`src/rtl/mem_arb_pkg.sv`:
```
// mem_arb_pkg: state encodings and default path width shared by the memory port arbiter.
package mem_arb_pkg;
  localparam int DEF_WIDTH = 32;
  typedef enum logic [1:0] {
    ST_IDLE  = 2'b00,
    ST_BUSY0 = 2'b01,
    ST_BUSY1 = 2'b10
  } state_t;
endpackage

```
`src/rtl/mux2_w.sv`:
```
// mux2_w: parameterised 2:1 mux, z = s ? b : a.
module mux2_w #(
  parameter int WIDTH = 32
) (
  input  logic             s,
  input  logic [WIDTH-1:0] a,
  input  logic [WIDTH-1:0] b,
  output logic [WIDTH-1:0] z
);
  assign z = s ? b : a;
endmodule

```
`src/rtl/mem_port_arbiter.sv`:
```
// mem_port_arbiter: two-requester arbiter/sequencer driving the shared memory port mux.
// ARB_ROUND_ROBIN_EN selects round-robin tie-break; otherwise requester 0 wins ties.
module mem_port_arbiter
  import mem_arb_pkg::*;
#(
  parameter int WIDTH = DEF_WIDTH
) (
  input  logic             clk,
  input  logic             rst_n,
  input  logic             req0,
  input  logic             req1,
  input  logic [WIDTH-1:0] addr0,
  input  logic [WIDTH-1:0] addr1,
  input  logic [WIDTH-1:0] wdata0,
  input  logic [WIDTH-1:0] wdata1,
  input  logic             we0,
  input  logic             we1,
  input  logic             mem_ready,
  output logic             mem_valid,
  output logic [WIDTH-1:0] mem_addr,
  output logic [WIDTH-1:0] mem_wdata,
  output logic             mem_we,
  output logic             sel,
  output logic             gnt0,
  output logic             gnt1,
  output logic             ack0,
  output logic             ack1
);
  state_t state, state_nx;
  logic sel_nx, win, ack0_nx, ack1_nx, we_sel;
  assign ack0_nx = state == ST_BUSY0 && mem_ready;
  assign ack1_nx = state == ST_BUSY1 && mem_ready;
`ifdef ARB_ROUND_ROBIN_EN
  logic ptr;
  always_ff @(posedge clk) begin
    if (!rst_n) ptr <= 1'b1;
    else if (ack0_nx || ack1_nx) ptr <= ack1_nx;
  end
  // on a tie the requester not served last wins
  assign win = (req0 && req1) ? ~ptr : ~req0;
`else
  assign win = ~req0;
`endif
  always_comb begin
    state_nx = state;
    sel_nx = sel;
    case (state)
      ST_IDLE: begin
        if (req0 || req1) begin
          state_nx = win ? ST_BUSY1 : ST_BUSY0;
          sel_nx = win;
        end
      end
      ST_BUSY0, ST_BUSY1: state_nx = mem_ready ? ST_IDLE : state;
      default: state_nx = ST_IDLE;
    endcase
  end
  always_ff @(posedge clk) begin
    if (!rst_n) begin
      state <= ST_IDLE;
      sel <= 1'b0;
      ack0 <= 1'b0;
      ack1 <= 1'b0;
    end else begin
      state <= state_nx;
      sel <= sel_nx;
      ack0 <= ack0_nx;
      ack1 <= ack1_nx;
    end
  end
  assign gnt0 = state == ST_BUSY0;
  assign gnt1 = state == ST_BUSY1;
  assign mem_valid = gnt0 || gnt1;
  assign mem_we = we_sel & mem_valid;
  mux2_w #(.WIDTH(WIDTH)) u_addr (.s(sel), .a(addr0), .b(addr1), .z(mem_addr));
  mux2_w #(.WIDTH(WIDTH)) u_wdata (.s(sel), .a(wdata0), .b(wdata1), .z(mem_wdata));
  mux2_w #(.WIDTH(1)) u_we (.s(sel), .a(we0), .b(we1), .z(we_sel));
endmodule

```
`config.mk`:
```
export PLATFORM = ihp-sg13g2
export DESIGN_NAME = mem_port_arbiter
export DESIGN_NICKNAME = d
export VERILOG_FILES = /design/src/rtl/mem_arb_pkg.sv /design/src/rtl/mux2_w.sv /design/src/rtl/mem_port_arbiter.sv
export SDC_FILE = /design/constraint.sdc
export NUM_CORES = 1
export LEC_CHECK = 0
export BUFFER_PORTS_ARGS = -buffer_cell sg13g2_buf_2
export CORE_MARGIN = 18
export CORE_UTILIZATION = 28
export CTS_BUF_LIST = sg13g2_buf_8
export CTS_CLUSTER_DIAMETER = 200
export DETAILED_ROUTE_END_ITERATION = 10
export PLACE_DENSITY = 0.79
export SYNTH_ARGS = -nofsm -noshare
export SYNTH_HDL_FRONTEND = slang
export SYNTH_SLANG_ARGS = --single-unit
export TNS_END_PERCENT = 100
```
`constraint.sdc`:
```
create_clock -name clk -period 0.8 [get_ports clk]
set_clock_uncertainty 0.05 [all_clocks]
set_input_delay 0.04 -clock clk [delete_from_list [all_inputs] [get_ports clk]]
set_output_delay 0.04 -clock clk [all_outputs]
set_load 0.05 [all_outputs]
```
==> run metrics <==
outcome finished, violations left; failing checks setup timing; vias in the first global route 1756; area grow syn2layout 161%; number of placement rows 21; DRT Pass-1 Iters 4; GP Congestion approximately 0.65; Placed Instance Area roughly 3900 µm²; I/O pin cnt roughly 210; initial antenna violation count 0; Yosys top cell area share approximately 58%; max_cap viols 0; CP arrival 820 ps; Die Wd 118 µm; Clock Pin Slew Worst Setup and Hold Paths 20 ps; syn avg cell area 19.2 µm²; register area share after synthesis 13.0%; share of cells above drive strength 1 85.4%; Simple-Gate Fraction of Synth Area 6.16%; R2R Path End sel; Rel. slew slack 94.2%; Warnings, synthesis 1; Worst VDD drop ~2.8 mV; r2r setup slk 140 ps; post-route cell area 4910 µm²; pin count of the biggest net entering global routing 9; Reg2Reg Depth 4; Util after Layout 75.8%; n_taps 0; WP data required 710 ps; Core Footprint between 6000 and 7000 µm²; mux contribution to synthesized area a little over three fifths; Mapped Area 1890 µm²; Register Area around 250 µm²; max-fanout violation count 0; height of the die about 120 µm; footprint of the multi-input gates 1420 µm²; fin crit period 913 ps; global route hottest layer Metal2; Nets 457; Yosys top cell by area mux2_1; WHS between 40 and 50 ps; Peak Freq 1090 MHz; commonest non-fill, non-tap cell in the layout buf_2; vias after detailed routing 1564; Critical Path End mem_addr[10]; Root Buffer buf_8; # H-tree levels 1; worst slew pin tran 144 ps; Total GRT Usage 10.8%; crit path capture type output pin; initial drt markers 46; GR Layer Usage Metal3 19.4%; post-synthesis xor/xnor area fraction 0%; Netlist cell types 18; fin cells 321; DRC 0; reg2reg start sel; compound-gate portion of the synthesized area 2.02%; TritonCTS buffer count 3; I/O Buffers 205; remaining global-route overflow 0; worst setup path startpoint sel; final hold violation count 0; hold path startpoint rst_n; min-delay worst type in2reg; placed cells 315; GR Util Metal4 0.172%; DR WL/cell ~36 µm; Final HPWL DP 9.03 mm; global-route wire length before repair 15.8 mm; final wirelength 11.6 mm; GR Util Metal2 24.2%; commonest cells after routing, fill and taps aside buf_2 (140), buf_8 (53), mux2_2 (44); synthesized instance count 98; Worst-Skew Late Latency approximately 120 ps; critical path type reg2out; Pwr Density between 500 and 600 nW/µm²; Final Cycle Share 114%; final worst setup slack -113 ps; Die ar. 13900 µm²; RSZ-0062 raised after global routing yes; main combinational cell family by area after synthesis multiplexers; leakage power approximately 180 nW; synthesized flop and latch total 5; Max clock buf depth 2; Vias/cell 4.87; Detail Route Antenna Nets 0; CTS tree done; n_diodes 0; Initial Utilization 29.1%; WHS Path Cells 3; top post-synthesis cells by area mux2_1 (58%), dfrbpq_1 (13%), buf_16 (12%); crit path launch type flip-flop; Filler Cells Inserted 250; clk sink count 5; max-slew violations 0; CP Max Fanout 8; # setup viols final 65
[repair_timing]
item / in CTS / in global routing
setup buffers: 0 / 2
setup endpoints to repair: 66 / 66
resized for setup: 119 / 6
hold buffers: 0 / 0
[worst min path at each step]
stage	endpoint	slack, ps
after floorplan	ack0	90
after CTS	ack0	50
after global routing	ack0	60
after global placement	ack0	170
after detailed placement	ack0	170
final	ack0	50
[sequential cells by signal (all words and copies together), names as in the netlist]
name	count
ack0	1
state	2
ack1	1
sel	1
[kinds of logic after synthesis]
logic type	count (synthesis)
AOI/OAI and AO/OA	4
muxes	65
and+or+nand+nor	13
other	1
DFF	5
buffers and inverters	10
[power by group]
part | switching, mW | internal [mW]
combinational | 0.884 | 1.02
sequential | 0.0129 | 0.359
clock | 0.0902 | 0.278
total | 0.987 | 1.66
[metrics by stage]
| stage | TNS (ps) | power (mW) | setup slack, ps |
|---|---|---|---|
| 6_report | -5990 | 2.65 | -113 |
| 5_1_grt | -7950 | 2.72 | -145 |
| 4_1_cts | -5870 | 2.58 | -105 |
| 3_5_place_dp | -124 | 1.82 | -20.1 |
| 3_3_place_gp | -2.15 | 1.80 | -2.15 |
| 2_1_floorplan | -1660 | 1.33 | -174 |
[worst max-delay path, stage by stage, from the launching register on]
cell,delay [ps]
dfrbpq_2,220
buf_8,110
buf_8,90
mux2_1,170
buf_4,120
[per-layer routing]
metal / vias to the layer above / wire [µm]
Metal3: 30 / 6060
Metal4: 0 / 126
Metal1: 810 / -
Metal2: 724 / 5400
Metal5: - / 0
[synthesized netlist by cell type]
library cell and n:
nand2_1 2, mux2_2 5, nor3_1 1, tiehi 1
nor4_1 1, nor2b_1 1, buf_8 2, inv_1 3
buf_16 5, a21oi_1 2, a22oi_1 1, nor2_1 4
nor2b_2 2, and2_1 1, dfrbpq_1 5, o21ai_1 1
mux2_1 60, or2_1 1
[cell type report]
type                            count  share of cell area (%)
Sequential cell                     5                    5.10
Tie cell                            5                   0.739
Inverter                            3                   0.332
Timing Repair Buffer              222                    63.4
Multi-Input combinational cell     82                    28.9
Clock inverter                      1                   0.111
Clock buffer                        3                    1.44
(Power assumes the default switching activity.)
